**src/rtl/pipe_pkg.sv**
```systemverilog
// Shared pipeline constants: control-bundle bit map and architectural register ids.
package pipe_pkg;

  localparam int unsigned CTRL_W    = 10;
  localparam int unsigned REGWRITE  = 0;
  localparam int unsigned MEMTOREG  = 1;
  localparam int unsigned MEMWRITE  = 2;
  localparam int unsigned ALUSRC    = 3;
  localparam int unsigned ALUCTL_LO = 4;
  localparam int unsigned ALUCTL_HI = 5;
  localparam int unsigned FLAGWR_LO = 6;
  localparam int unsigned FLAGWR_HI = 7;
  localparam int unsigned BRANCH    = 8;
  localparam int unsigned PCSRC     = 9;

  localparam logic [3:0] PC_REG = 4'hF;

endpackage

```
**src/rtl/fwd_sel.sv**
```systemverilog
// One ALU operand's forward select: Memory beats Writeback, r15 never forwarded.
module fwd_sel
  import pipe_pkg::*;
#(
  parameter int unsigned DATA_W = 32,
  parameter int unsigned ADDR_W = 4
) (
  input  logic [ADDR_W-1:0] ra,
  input  logic [DATA_W-1:0] rd,
  input  logic              regWriteM,
  input  logic [ADDR_W-1:0] wa3M,
  input  logic [DATA_W-1:0] aluResultM,
  input  logic              regWriteW,
  input  logic [ADDR_W-1:0] wa3W,
  input  logic [DATA_W-1:0] resultW,
  output logic [DATA_W-1:0] fwd
);

  always_comb begin
    fwd = rd;
    if (ra == ADDR_W'(PC_REG)) begin
      fwd = rd;
    end else if (regWriteM && (wa3M == ra)) begin
      fwd = aluResultM;
    end else if (regWriteW && (wa3W == ra)) begin
      fwd = resultW;
    end
  end

endmodule

```
**src/rtl/decode_execute_stage.sv**
```systemverilog
// D->E pipeline register with operand forwarding and load-use / branch hazard control.
module decode_execute_stage
  import pipe_pkg::*;
#(
  parameter int unsigned DATA_W = 32,
  parameter int unsigned ADDR_W = 4,
  parameter int unsigned CTRL_W = pipe_pkg::CTRL_W
) (
  input  logic              clk,
  input  logic              reset,
  input  logic [DATA_W-1:0] rd1D,
  input  logic [DATA_W-1:0] rd2D,
  input  logic [ADDR_W-1:0] ra1D,
  input  logic [ADDR_W-1:0] ra2D,
  input  logic [ADDR_W-1:0] wa3D,
  input  logic [DATA_W-1:0] extImmD,
  input  logic [CTRL_W-1:0] ctrlD,
  input  logic              regWriteM,
  input  logic [ADDR_W-1:0] wa3M,
  input  logic [DATA_W-1:0] aluResultM,
  input  logic              regWriteW,
  input  logic [ADDR_W-1:0] wa3W,
  input  logic [DATA_W-1:0] resultW,
  input  logic              branchTakenE,
  output logic [DATA_W-1:0] srcAE,
  output logic [DATA_W-1:0] writeDataE,
  output logic [DATA_W-1:0] extImmE,
  output logic [ADDR_W-1:0] wa3E,
  output logic [CTRL_W-1:0] ctrlE,
  output logic              stallF,
  output logic              stallD,
  output logic              flushD
);

  logic [DATA_W-1:0] rd1E, rd2E;
  logic [ADDR_W-1:0] ra1E, ra2E;
  logic              ldStall;
  logic              flushE;

  // A load in E whose target is read in D must wait one cycle for memory data.
  always_comb begin
    ldStall = ctrlE[MEMTOREG] & ctrlE[REGWRITE] & ((wa3E == ra1D) | (wa3E == ra2D));
    flushE  = ldStall | branchTakenE;
    stallF  = ldStall;
    stallD  = ldStall;
    flushD  = branchTakenE;
  end

  always_ff @(posedge clk or posedge reset) begin
    if (reset) begin
      rd1E    <= '0;
      rd2E    <= '0;
      ra1E    <= '0;
      ra2E    <= '0;
      wa3E    <= '0;
      extImmE <= '0;
      ctrlE   <= '0;
    end else if (flushE) begin
      rd1E    <= '0;
      rd2E    <= '0;
      ra1E    <= '0;
      ra2E    <= '0;
      wa3E    <= '0;
      extImmE <= '0;
      ctrlE   <= '0;
    end else begin
      rd1E    <= rd1D;
      rd2E    <= rd2D;
      ra1E    <= ra1D;
      ra2E    <= ra2D;
      wa3E    <= wa3D;
      extImmE <= extImmD;
      ctrlE   <= ctrlD;
    end
  end

  fwd_sel #(.DATA_W(DATA_W), .ADDR_W(ADDR_W)) u_fwd_a (
    .ra         (ra1E),
    .rd         (rd1E),
    .regWriteM  (regWriteM),
    .wa3M       (wa3M),
    .aluResultM (aluResultM),
    .regWriteW  (regWriteW),
    .wa3W       (wa3W),
    .resultW    (resultW),
    .fwd        (srcAE)
  );

  fwd_sel #(.DATA_W(DATA_W), .ADDR_W(ADDR_W)) u_fwd_b (
    .ra         (ra2E),
    .rd         (rd2E),
    .regWriteM  (regWriteM),
    .wa3M       (wa3M),
    .aluResultM (aluResultM),
    .regWriteW  (regWriteW),
    .wa3W       (wa3W),
    .resultW    (resultW),
    .fwd        (writeDataE)
  );

endmodule

```
**config.mk**
```make
export PLATFORM = asap7
export DESIGN_NAME = decode_execute_stage
export DESIGN_NICKNAME = d
export VERILOG_FILES = /design/src/rtl/pipe_pkg.sv /design/src/rtl/fwd_sel.sv /design/src/rtl/decode_execute_stage.sv
export SDC_FILE = /design/constraint.sdc
export NUM_CORES = 1
export LEC_CHECK = 0
export ABC_CLOCK_PERIOD_IN_PS = 340
export BUFFER_PORTS_ARGS = -buffer_cell BUFx2_ASAP7_75t_R
export CORE_ASPECT_RATIO = 0.7
export CORE_MARGIN = 0.75
export CORE_UTILIZATION = 30
export CORNER = TC
export CTS_CLUSTER_SIZE = 24
export DETAILED_ROUTE_END_ITERATION = 8
export GPL_TIMING_DRIVEN = 0
export SLEW_MARGIN = 20
export SYNTH_ARGS = -nofsm -noshare
export SYNTH_HDL_FRONTEND = slang
export SYNTH_SLANG_ARGS = --single-unit
```
**constraint.sdc**
```tcl
# times in ps, capacitances in fF
create_clock -name clk -period 340 [get_ports clk]
set_clock_uncertainty 20 [all_clocks]
set_input_delay 17 -clock clk [delete_from_list [all_inputs] [get_ports clk]]
set_output_delay 17 -clock clk [all_outputs]
set_load 2 [all_outputs]
```
Yosys cells after proc, flatten, opt, wreduce, memory -nomap -nowiden
Index checks and enable logic that the tools add are counted.

word-level totals
  output and inout bits = 113
  input bits = 195
  word-level logic and storage cells = 36
  register bits after elaboration = 118

cells by class
  eq/ne operators = 8
  bitwise logic cells = 4
  reductions and logical operators = 4
  mux-type cells = 13

operators by type and width
  operator                                    number
  32-bit 2-to-1 mux                           9
  4-bit equality test                         6
  4-bit 2-to-1 mux                            3
  10-bit 2-to-1 mux                           1
  4-bit equality test, second input constant  2
  1-bit logical AND                           4
  1-bit bitwise AND                           2
  1-bit OR                                    2

Logic depth before layout (Yosys ltp)
Gate-level depths: netlist (run 1).

  word-level depth = 5
  mapped depth = 7

Hierarchy
A second synthesis (run 1) with hierarchy kept.

unflattened totals
  cell total of the unflattened synthesis = 515
  area, all modules = 85.526 µm²

by module, submodules not included
  module                cells an instance  area an instance (µm²)  sequential area each (µm²)  instances
  decode_execute_stage  397                67.884                  44.731                      1
  fwd_sel               59                 8.821                   0.000                       2

Worst setup path before layout (run 1)
No wires, ideal clock.

  kind = register -> output
  from = register ra1E[3]
  to = output srcAE[10]
  data required time = 303.0 ps
  stages on the path, launching flop included = 6
  path slack = 31.5 ps
  arrival time = 271.5 ps
  cells stage by stage = DFFASRHQNx1 > OR4x2 > OA211x2 > NAND2x2 > BUFx6f > AO211x2

on the way
  word-level cells in the longest chain between the ends = 5
  elaborated cells on any way between the ends = 8

ends and longest elaborated chain
  what                      RTL line                    text
  start: declaration        decode_execute_stage.sv:36  logic [ADDR_W-1:0] ra1E, ra2E;
  start signal: assignment  decode_execute_stage.sv:69  ra1E <= ra1D;
  4-bit equality test       fwd_sel.sv:25               end else if (regWriteW && (wa3W == ra)) begin
  1-bit logical AND         fwd_sel.sv:25
  32-bit 2-to-1 mux         fwd_sel.sv:25
  32-bit 2-to-1 mux         fwd_sel.sv:23               end else if (regWriteM && (wa3M == ra)) begin
  32-bit 2-to-1 mux (*)     fwd_sel.sv:21               if (ra == ADDR_W'(PC_REG)) begin
  end: declaration          decode_execute_stage.sv:25  output logic [DATA_W-1:0] srcAE,

Mark *: on every way between the ends. The rest lies on a longest branch, timed or not.

Worst setup path in the final report (run 1)
  from = register ra2E[0]
  to = output writeDataE[1]

on the way
  word-level cells in the longest chain between the ends = 5
  elaborated cells on any way between the ends = 8

ends and longest elaborated chain
  what                      RTL line                    text
  start: declaration        decode_execute_stage.sv:36
  start signal: assignment  decode_execute_stage.sv:70  ra2E <= ra2D;
  4-bit equality test       fwd_sel.sv:25
  1-bit logical AND         fwd_sel.sv:25
  32-bit 2-to-1 mux         fwd_sel.sv:25
  32-bit 2-to-1 mux         fwd_sel.sv:23
  32-bit 2-to-1 mux (*)     fwd_sel.sv:21
  end: declaration          decode_execute_stage.sv:26  output logic [DATA_W-1:0] writeDataE,

Marked as above.

==> flow_metrics.env, run 1 <==
export IMPL_cts_root_buffer="BUFx8"
export IMPL_place_gp_congestion=0.587
export IMPL_drt_iter0_drc=249
export IMPL_dp_hpwl_um=2460
export IMPL_p_leak_nw=152
export IMPL_seq_area_um2=44.7
export IMPL_synth_largest_area_cell="DFFASRHQNx1"
export IMPL_final_nets=1858
export IMPL_cts_buffers=17
export IMPL_clockBufferDepth=2
export IMPL_slew_headroom=0.520
export IMPL_num_vias=11500
export IMPL_setup_viol=66
export IMPL_rsz0062_at_grt="true"
export IMPL_fin_area_um2=183
export IMPL_peakVddDrop_v=0.00458
export IMPL_grt_max_degree=43
export IMPL_worstPathArrival_ps=369
export IMPL_io_pin_count=308
export IMPL_worstMarginPinSlew_ps=154
export IMPL_layout_drive_gt1_share=0.674
export IMPL_wl_per_cell_um=2.28
export IMPL_hold_ws_ps=1.12
export IMPL_synth_area_top_cells="DFFASRHQNx1 46%, AND3x1 13%, AO211x2 7.6%"
export IMPL_clock_sinks=118
export IMPL_period_needed_ps=406
export IMPL_place_ws_ps=-25.5
export IMPL_fin_ws_ps=-66.2
export IMPL_initial_core_util=0.306
export IMPL_fin_cells=1786
export IMPL_multi_input_area_um2=43.6
export IMPL_postPlaceCellArea_um2=130
export IMPL_avgViaCountPerCell=6.46
export IMPL_required_ps=303
export IMPL_syn_mean_instance_area_um2=0.148
export IMPL_area_growth_pct=86.0
export IMPL_place_inst=1201
export IMPL_rows=55
export IMPL_cts_tree="built"
export IMPL_cp_start_kind="register"
export IMPL_drcViolationCount=0
export IMPL_grt_pass1_vias=9534
export IMPL_antenna_left=0
export IMPL_die_height_um=16.6
export IMPL_period_share=1.19
export IMPL_cts_htree_levels=4
export IMPL_hp_class="in -> reg"
export IMPL_synth_top_area_frac=0.455
export IMPL_netlist_area_um2=98.3
export IMPL_fin_setup_tns_ps=-4016
export IMPL_io_buffers=306
export IMPL_overflow=0
export IMPL_critPathMaxFanout=5
export IMPL_dieArea_um2=385
export IMPL_first_pass_iters=4
export IMPL_die_w_um=23.1
export IMPL_powerDensity_nw_per_um2=7370
export IMPL_fmaxAchievable_ghz=2.46
export IMPL_cts_clk_slew_worst_paths_ps=13
export IMPL_finalHoldViolations=0
export IMPL_num_antenna_cells=0
export IMPL_fp_coreArea_um2=321
export IMPL_finalWirelength_um=4080
export IMPL_insertion_delay_ps=79
export IMPL_ys_warn_count=1
export IMPL_fillers=1515
export IMPL_track_usage=0.106
export IMPL_synth_seq_cells=118
export IMPL_syn_instance_count=666
export IMPL_grt_pass1_wl_um=5060
export IMPL_seq_area_frac_synth=0.455
export IMPL_ys_types=27
export IMPL_slew_violations=0
export IMPL_violations="setup timing"
export IMPL_outcome="finished, violations left"
export IMPL_worstSetupPathType="reg -> out"
export IMPL_max_cap_violations=0
export IMPL_crit_path_end_kind="output port"
placed cells by master, fill, tap and decap left out, types with 2 or more instances in the layout:
cell	netlist	final
OR2x2	4	4
BUFx8	0	2
NAND2x1	5	5
AND2x2	2	2
AND4x1	35	34
AOI22x1	2	2
INVx3	0	2
OAI21x1	2	2
INVx6	0	3
OR4x1	4	3
OA21x2	34	34
CKINVDCx5p33	0	2
TIEHIx1	1	118
XNOR2x2	12	12
BUFx2	67	815
BUFx3	0	56
BUFx24	0	2
AO222x2	32	32
BUFx10	0	2
XOR2x2	7	7
INVx4	0	6
OA211x2	34	34
BUFx16f	0	16
BUFx6f	3	58
AO211x2	32	32
INVx1	113	111
DFFASRHQNx1	118	118
AND3x1	150	150
OR4x2	1	2
worst max-delay path, cell delays in order (launching register included):
cell	delay, ps
DFFASRHQNx1	72
XOR2x2	44
AND5x2	43
AOI22x1	17
BUFx3	28
BUFx6f	22
AO222x2	42
BUFx3	21
state kept, by name, summed over array words and instances, names as in the netlist:
| register | count |
|---|---|
| ctrlE | 10 |
| extImmE | 32 |
| rd2E | 32 |
| ra1E | 4 |
| ra2E | 4 |
| rd1E | 32 |
| wa3E | 4 |
routing by layer:
metal  routed length, um  vias up  track usage
M1                     -     4238            -
M2                  1380     6051        0.235
M5                   190        2       0.0364
M4                   550      228       0.0540
M7                     0        -            0
M6                     0        0            0
M3                  1950     1023        0.196
cells by family (layout without fill, tap and decap cells):
group | Yosys count | in the layout | share of synthesized area
AOI/OAI and AO/OA | 137 | 137 | 0.215
other | 1 | 118 | 0.000445
DFF | 118 | 118 | 0.455
buffers and inverters | 183 | 1076 | 0.104
and+or+nand+nor | 208 | 208 | 0.194
xor gates and xnor gates | 19 | 19 | 0.0310
per-stage QoR:
stage | power, W | util
3_3_place_gp | 0.000582 | 0.402
6_report | 0.00135 | 0.570
5_1_grt | 0.00138 | 0.570
4_1_cts | 0.00127 | 0.499
3_5_place_dp | 0.000586 | 0.405
2_1_floorplan | 0.000483 | -
final timing paths:
path / start / to / slack (ps) / depth (start not counted)
max reg2reg: wa3E[1] / extImmE[22] / 0.7 / 7
min reg2reg: ctrlE[1] / rd1E[31] / 135 / 5
max: ra2E[0] / writeDataE[1] / -66 / 7
min: rd1D[25] / rd1E[25] / 1 / 6
min in group asynchronous: reset / extImmE[22] / 15 / 7
max in group asynchronous: reset / ctrlE[2] / 204 / 7
power by group:
| group | internal (W) | switching (W) | leakage (nW) |
|---|---|---|---|
| logic | 0.000236 | 0.000173 | 123 |
| registers | 0.000309 | 0.00000927 | 19.1 |
| clock network | 0.000387 | 0.000233 | 10.7 |
cell type report:
class | count | share of cell area
buffer | 68 | 0.0341
clock buffer | 21 | 0.0326
clock inverter | 11 | 0.00813
inverter | 113 | 0.0275
multi-input combinational | 364 | 0.238
sequential | 118 | 0.245
tap | 110 | 0.0175
tie | 118 | 0.0282
timing repair buffer | 863 | 0.369
cells in the mapped netlist:
cell type      n
AO222x2       32
AND5x1         1
AOI22x1        2
AND2x2         2
OAI21x1        2
TIEHIx1        1
BUFx2         67
NAND3x1        2
AND3x1       150
NOR3x1         1
NOR2x1         1
BUFx6f         3
OA21x2        34
OR2x2          4
NAND2x2        1
XNOR2x2       12
OR3x1          1
OR4x2          1
XOR2x2         7
AO21x1         1
DFFASRHQNx1  118
AO211x2       32
NAND2x1        5
OR4x1          4
AND4x1        35
INVx1        113
OA211x2       34
repair_timing:
action | 4_1_cts | 5_1_grt
hold endpoints to repair | 233 | 118
endpoints found under the setup margin | 66 | 70
pin swaps | 21 | 7
setup buffers | 20 | 3
gates cloned | 3 | 0
hold buffers | 252 | 277
resized for setup | 91 | 72
Power figures use the tool's default switching activity.
==> run 2, diff against run 1 <==
--- a/config.mk
+++ b/config.mk
@@ -14,6 +14,7 @@
 export CTS_CLUSTER_SIZE = 24
 export DETAILED_ROUTE_END_ITERATION = 8
 export GPL_TIMING_DRIVEN = 0
+export PLACE_DENSITY_LB_ADDON = 0.08
 export SLEW_MARGIN = 20
 export SYNTH_ARGS = -nofsm -noshare
 export SYNTH_HDL_FRONTEND = slang
==> run 2 against run 1 <==
Against the previous run: the flow still finishes with violations (setup timing); largest cell class unchanged; worst hold slack better by 1.6 ps; final area fell by 1.8%; flip-flop and latch count did not move; via count decreased by 5.1%; total power decreased by 3.4%; clock power shrank 4.2%; core utilization down 1.0 points; global-route usage increased by 0.15 points; routed wire length fell by 8.0%; die area unchanged.
==> flow_metrics.env, run 2 (same netlist as run 1, synthesis figures left out) <==
export IMPL_insertion_delay_ps=79
export IMPL_p_int_w=0.000916
export IMPL_cts_htree_levels=4
export IMPL_max_stage_delay_ps=72
export IMPL_worstPathArrival_ps=380
export IMPL_fp_coreArea_um2=321
export IMPL_setup_viol=65
export IMPL_avgViaCountPerCell=6.22
export IMPL_grt_most_used_layer="M2"
export IMPL_place_inst=1202
export IMPL_fin_setup_tns_ps=-4344
export IMPL_cts_clk_slew_worst_paths_ps=13
export IMPL_first_pass_iters=4
export IMPL_grt_pass1_wl_um=5120
export IMPL_switching_share=0.296
export IMPL_p_seq_frac=0.245
export IMPL_dieArea_um2=385
export IMPL_wl_per_cell_um=2.13
export IMPL_cts_tree="built"
export IMPL_use_m3=0.190
export IMPL_required_ps=303
export IMPL_crit_family="simple AND/OR/NAND/NOR gates"
export IMPL_finalHoldViolations=0
export IMPL_area_growth_pct=82.6
export IMPL_use_m4=0.0483
export IMPL_drcViolationCount=0
export IMPL_final_common_cell="BUFx2"
export IMPL_p_clk_frac=0.456
export IMPL_rsz0062_at_grt="true"
export IMPL_die_w_um=23.1
export IMPL_p_switching_w=0.000385
export IMPL_die_height_um=16.6
export IMPL_fin_ws_ps=-76.6
export IMPL_fin_cells=1760
export IMPL_layout_drive_gt1_share=0.667
export IMPL_crit_buf_inv=3
export IMPL_num_vias=10900
export IMPL_antenna_left=0
export IMPL_overflow=0
export IMPL_track_usage=0.107
export IMPL_place_gp_congestion=0.559
export IMPL_reg_top3="extImmE (32), rd1E (32), rd2E (32)"
export IMPL_slew_headroom=0.684
export IMPL_initial_core_util=0.306
export IMPL_io_buffers=306
export IMPL_p_leak_nw=149
export IMPL_clock_sinks=118
export IMPL_fmaxAchievable_ghz=2.40
export IMPL_m2_usage=0.249
export IMPL_slew_violations=0
export IMPL_finalWirelength_um=3750
export IMPL_final_cell_mix="795 x BUFx2, 150 x AND3x1, 118 x DFFASRHQNx1, 118 x TIEHIx1, 111 x INVx1"
export IMPL_io_pin_count=308
export IMPL_num_antenna_cells=0
export IMPL_crit_path_end_kind="output port"
export IMPL_hold_ws_ps=2.71
export IMPL_reg2reg_slack_ps=8
export IMPL_violations="setup timing"
export IMPL_worstMarginPinSlew_ps=101
export IMPL_cp_start_kind="register"
export IMPL_period_needed_ps=417
export IMPL_worstSetupPathType="reg -> out"
export IMPL_cp_slowest_cell="DFFASRHQNx1"
export IMPL_grt_max_degree=40
export IMPL_holdPathStages=6
export IMPL_rows=55
export IMPL_crit_cells=7
export IMPL_final_nets=1833
export IMPL_hp_class="in -> reg"
export IMPL_crit_chain="OR4x2 > OA211x2 > NAND2x2 > BUFx6f > BUFx6f > AO211x2 > BUFx3"
export IMPL_critPathMaxFanout=5
export IMPL_peakVddDrop_v=0.00444
export IMPL_cts_buffers=17
export IMPL_r2r_cells=7
export IMPL_max_cap_violations=0
export IMPL_crit_top_cell="BUFx6f"
export IMPL_outcome="finished, violations left"
export IMPL_dp_hpwl_um=2530
export IMPL_drt_iter0_drc=173
export IMPL_powerDensity_nw_per_um2=7250
export IMPL_grt_pass1_vias=9540
export IMPL_cts_root_buffer="BUFx8"
export IMPL_clockBufferDepth=2
export IMPL_comb_power_share=0.300
export IMPL_period_share=1.23
[run 2: worst paths after layout]
kind / from / to
max in group asynchronous: reset / rd1E[29]
min in group asynchronous: reset / rd2E[9]
max: ra1E[2] / srcAE[28]
min: rd1D[26] / rd1E[26]
max reg2reg: wa3E[1] / extImmE[28]
min reg2reg: ctrlE[1] / ra2E[3]
[run 2: area by class of cell]
| cell class | count | area, um2 |
|---|---|---|
| clock buffers | 21 | 5.96 |
| well taps | 110 | 3.21 |
| inverters | 113 | 5.03 |
| fillers | 1635 | 141 |
| clock inverters | 10 | 0.860 |
| flip-flops and latches | 118 | 44.7 |
| multi-input cells | 364 | 43.3 |
| tie cells | 118 | 5.16 |
| plain buffers | 69 | 6.34 |
| repair buffers | 837 | 65.0 |
[run 2: metal layers]
metal / vias to the layer above / wire length, um
M1: 4188 / -
M2: 5790 / 1450
M3: 744 / 1730
M4: 227 / 375
M5: 0 / 200
M6: 0 / 0
M7: - / 0
[run 2: what timing repair did]
action,in CTS,in global routing
pin swaps,22,7
setup buffers,21,0
hold endpoints to repair,202,118
hold buffers,253,251
cloned,3,0
gates resized for setup,122,18
setup endpoints to repair,66,119
[run 2: worst min-delay path: stages]
cell    delay, ps
BUFx2          15
BUFx2          17
BUFx2          17
BUFx2          17
AND3x1         15
BUFx2          18
[run 2: metrics by stage]
stage	power, W	area (um2)	util	setup WS, ps
2_1_floorplan	0.000483	103	-	31.5
3_3_place_gp	0.000583	129	0.402	-24.1
3_5_place_dp	0.000587	130	0.405	-26.5
4_1_cts	0.00125	160	0.500	-78.9
5_1_grt	0.00134	180	0.560	-87.0
6_report	0.00130	180	0.560	-76.6
[run 2: power groups by stage]
stage               Clock [W]  Combinational, W  Sequential (W)
finish               0.000593          0.000390        0.000318
global route         0.000616          0.000407        0.000319
CTS                  0.000600          0.000334        0.000318
detailed placement          0          0.000263        0.000324
global placement            0          0.000259        0.000325
floorplan                   0          0.000160        0.000323
==> run 3, diff against run 2 <==
--- a/config.mk
+++ b/config.mk
@@ -7,6 +7,8 @@
 export LEC_CHECK = 0
 export ABC_CLOCK_PERIOD_IN_PS = 340
 export BUFFER_PORTS_ARGS = -buffer_cell BUFx2_ASAP7_75t_R
+export CELL_PAD_IN_SITES_DETAIL_PLACEMENT = 1
+export CELL_PAD_IN_SITES_GLOBAL_PLACEMENT = 1
 export CORE_ASPECT_RATIO = 0.7
 export CORE_MARGIN = 0.75
 export CORE_UTILIZATION = 30
==> run 3 against run 2 <==
Against the previous run: the flow still finishes with violations (setup timing); global-route usage increased by 0.70 points; register-to-register slack lost 12 ps; sequential share of layout area rose by 0.12 points; first-iteration DRC count is 59% higher; critical path type unchanged.
==> flow_metrics.env, run 3 (same netlist as run 1, synthesis figures left out) <==
export IMPL_holdPathStages=6
export IMPL_antenna_left=0
export IMPL_wl_per_cell_um=2.52
export IMPL_finalWirelength_um=4380
export IMPL_finalPower_w=0.00132
export IMPL_crit_cells=7
export IMPL_fin_ws_ps=-76.7
export IMPL_fmaxAchievable_ghz=2.40
export IMPL_p_clk_frac=0.457
export IMPL_cp_slowest_cell="DFFASRHQNx1"
export IMPL_setup_viol=97
export IMPL_violations="setup timing"
export IMPL_fp_coreArea_um2=321
export IMPL_powerDensity_nw_per_um2=7400
export IMPL_place_inst=1201
export IMPL_use_m3=0.218
export IMPL_cts_root_buffer="BUFx8"
export IMPL_final_cell_mix="768 x BUFx2, 150 x AND3x1, 118 x DFFASRHQNx1, 118 x TIEHIx1, 111 x INVx1"
export IMPL_outcome="finished, violations left"
export IMPL_final_nets=1812
export IMPL_io_buffers=306
export IMPL_layout_drive_gt1_share=0.663
export IMPL_cts_clk_slew_worst_paths_ps=13
export IMPL_finalHoldViolations=0
export IMPL_crit_family="buffers and inverters"
export IMPL_crit_top_cell="BUFx3"
export IMPL_r2r_start="wa3E[3]"
export IMPL_area_growth_pct=81.7
export IMPL_grt_max_degree=46
export IMPL_required_ps=303
export IMPL_slew_violations=0
export IMPL_crit_buf_inv=3
export IMPL_cts_tree="built"
export IMPL_track_usage=0.114
export IMPL_period_needed_ps=417
export IMPL_io_pin_count=308
export IMPL_avgViaCountPerCell=6.49
export IMPL_r2r_end="rd1E[11]"
export IMPL_worstSetupPathType="reg -> out"
export IMPL_p_leak_nw=148
export IMPL_p_switching_w=0.000400
export IMPL_insertion_delay_ps=81
export IMPL_clock_sinks=118
export IMPL_dp_hpwl_um=2530
export IMPL_crit_chain="BUFx3 > XNOR2x2 > OR4x2 > BUFx3 > OA211x2 > AO211x2 > BUFx3"
export IMPL_fin_cells=1739
export IMPL_drt_iter0_drc=275
export IMPL_worstMarginPinSlew_ps=131
export IMPL_dieArea_um2=385
export IMPL_grt_pass1_vias=10000
export IMPL_cts_buffers=17
export IMPL_initial_core_util=0.306
export IMPL_use_m4=0.0476
export IMPL_switching_share=0.302
export IMPL_final_common_cell="BUFx2"
export IMPL_overflow=0
export IMPL_fin_util=0.557
export IMPL_first_pass_iters=4
export IMPL_reg_top3="extImmE (32), rd1E (32), rd2E (32)"
export IMPL_p_seq_frac=0.241
export IMPL_p_int_w=0.000922
export IMPL_cts_htree_levels=4
export IMPL_worstPathArrival_ps=380
export IMPL_crit_path_end_kind="output port"
export IMPL_max_cap_violations=0
export IMPL_place_gp_congestion=0.549
export IMPL_die_height_um=16.6
export IMPL_drcViolationCount=0
export IMPL_hp_class="in -> reg"
export IMPL_m2_usage=0.251
export IMPL_rsz0062_at_grt="true"
export IMPL_num_antenna_cells=0
export IMPL_rows=55
export IMPL_grt_most_used_layer="M2"
export IMPL_clockBufferDepth=2
export IMPL_comb_power_share=0.301
export IMPL_grt_pass1_wl_um=5410
export IMPL_peakVddDrop_v=0.00379
export IMPL_die_w_um=23.1
export IMPL_critPathMaxFanout=10
export IMPL_max_stage_delay_ps=70
export IMPL_hold_path_startpoint="extImmD[15]"
export IMPL_slew_headroom=0.592
export IMPL_num_vias=11300
export IMPL_cp_start_kind="register"
export IMPL_reg2reg_slack_ps=-4
export IMPL_period_share=1.23
export IMPL_min_to="extImmE[15]"
export IMPL_r2r_cells=7
==> run 3: worst max-delay path by stage <==
stage,startpoint,endpoint
floorplan,ra1E[3],srcAE[10]
CTS,ra1E[2],srcAE[22]
detailed placement,ra1E[3],srcAE[9]
finish,ra1E[2],srcAE[5]
global route,ra1E[2],srcAE[9]
global placement,ra1E[3],srcAE[9]
==> run 3: worst register-to-register path, stage delays in order (launching register included) <==
cell	delay, ps
DFFASRHQNx1	70
XNOR2x2	42
OR4x1	40
AO21x1	29
BUFx6f	24
BUFx3	36
BUFx2	46
AND3x1	26
==> run 3: repair_timing <==
action | CTS | global route
endpoints found under the setup margin | 66 | 104
pin swaps | 57 | 7
gates cloned | 4 | 0
setup buffers | 18 | 0
hold buffers | 251 | 235
resized for setup | 137 | 23
hold endpoints to repair | 236 | 118
==> run 3: cell type report <==
cell class,count,area (um2)
clock inverter,10,0.860
buffer,69,6.04
fill,2524,142
clock buffer,21,6.04
multi-input combinational,364,43.5
sequential,118,44.7
tap,110,3.21
timing repair buffer,816,64.1
tie,118,5.16
inverter,113,5.03
==> run 3: metrics by stage <==
step	area, um2	hold WS (ps)	TNS (ps)	setup slack [ps]
2_1_floorplan	103	-1.37	0	31.5
3_3_place_gp	129	16.5	-669	-22.0
3_5_place_dp	130	16.7	-680	-23.0
4_1_cts	161	-64.7	-4695	-79.7
5_1_grt	179	-0.508	-5661	-88.3
6_report	179	1.29	-4590	-76.7
==> run 3: layer usage <==
metal	share of wire	routed length, um
M2	0.35	1530
M3	0.50	2190
M4	0.10	437
M5	0.051	223
M6	0.00023	1
M7	0	0
==> run 3: power groups by stage <==
| stage | logic [W] | clock network [W] | registers (W) |
|---|---|---|---|
| global route | 0.000415 | 0.000622 | 0.000320 |
| floorplan | 0.000160 | 0 | 0.000323 |
| global placement | 0.000259 | 0 | 0.000325 |
| finish | 0.000399 | 0.000605 | 0.000319 |
| CTS | 0.000340 | 0.000604 | 0.000318 |
| detailed placement | 0.000263 | 0 | 0.000324 |
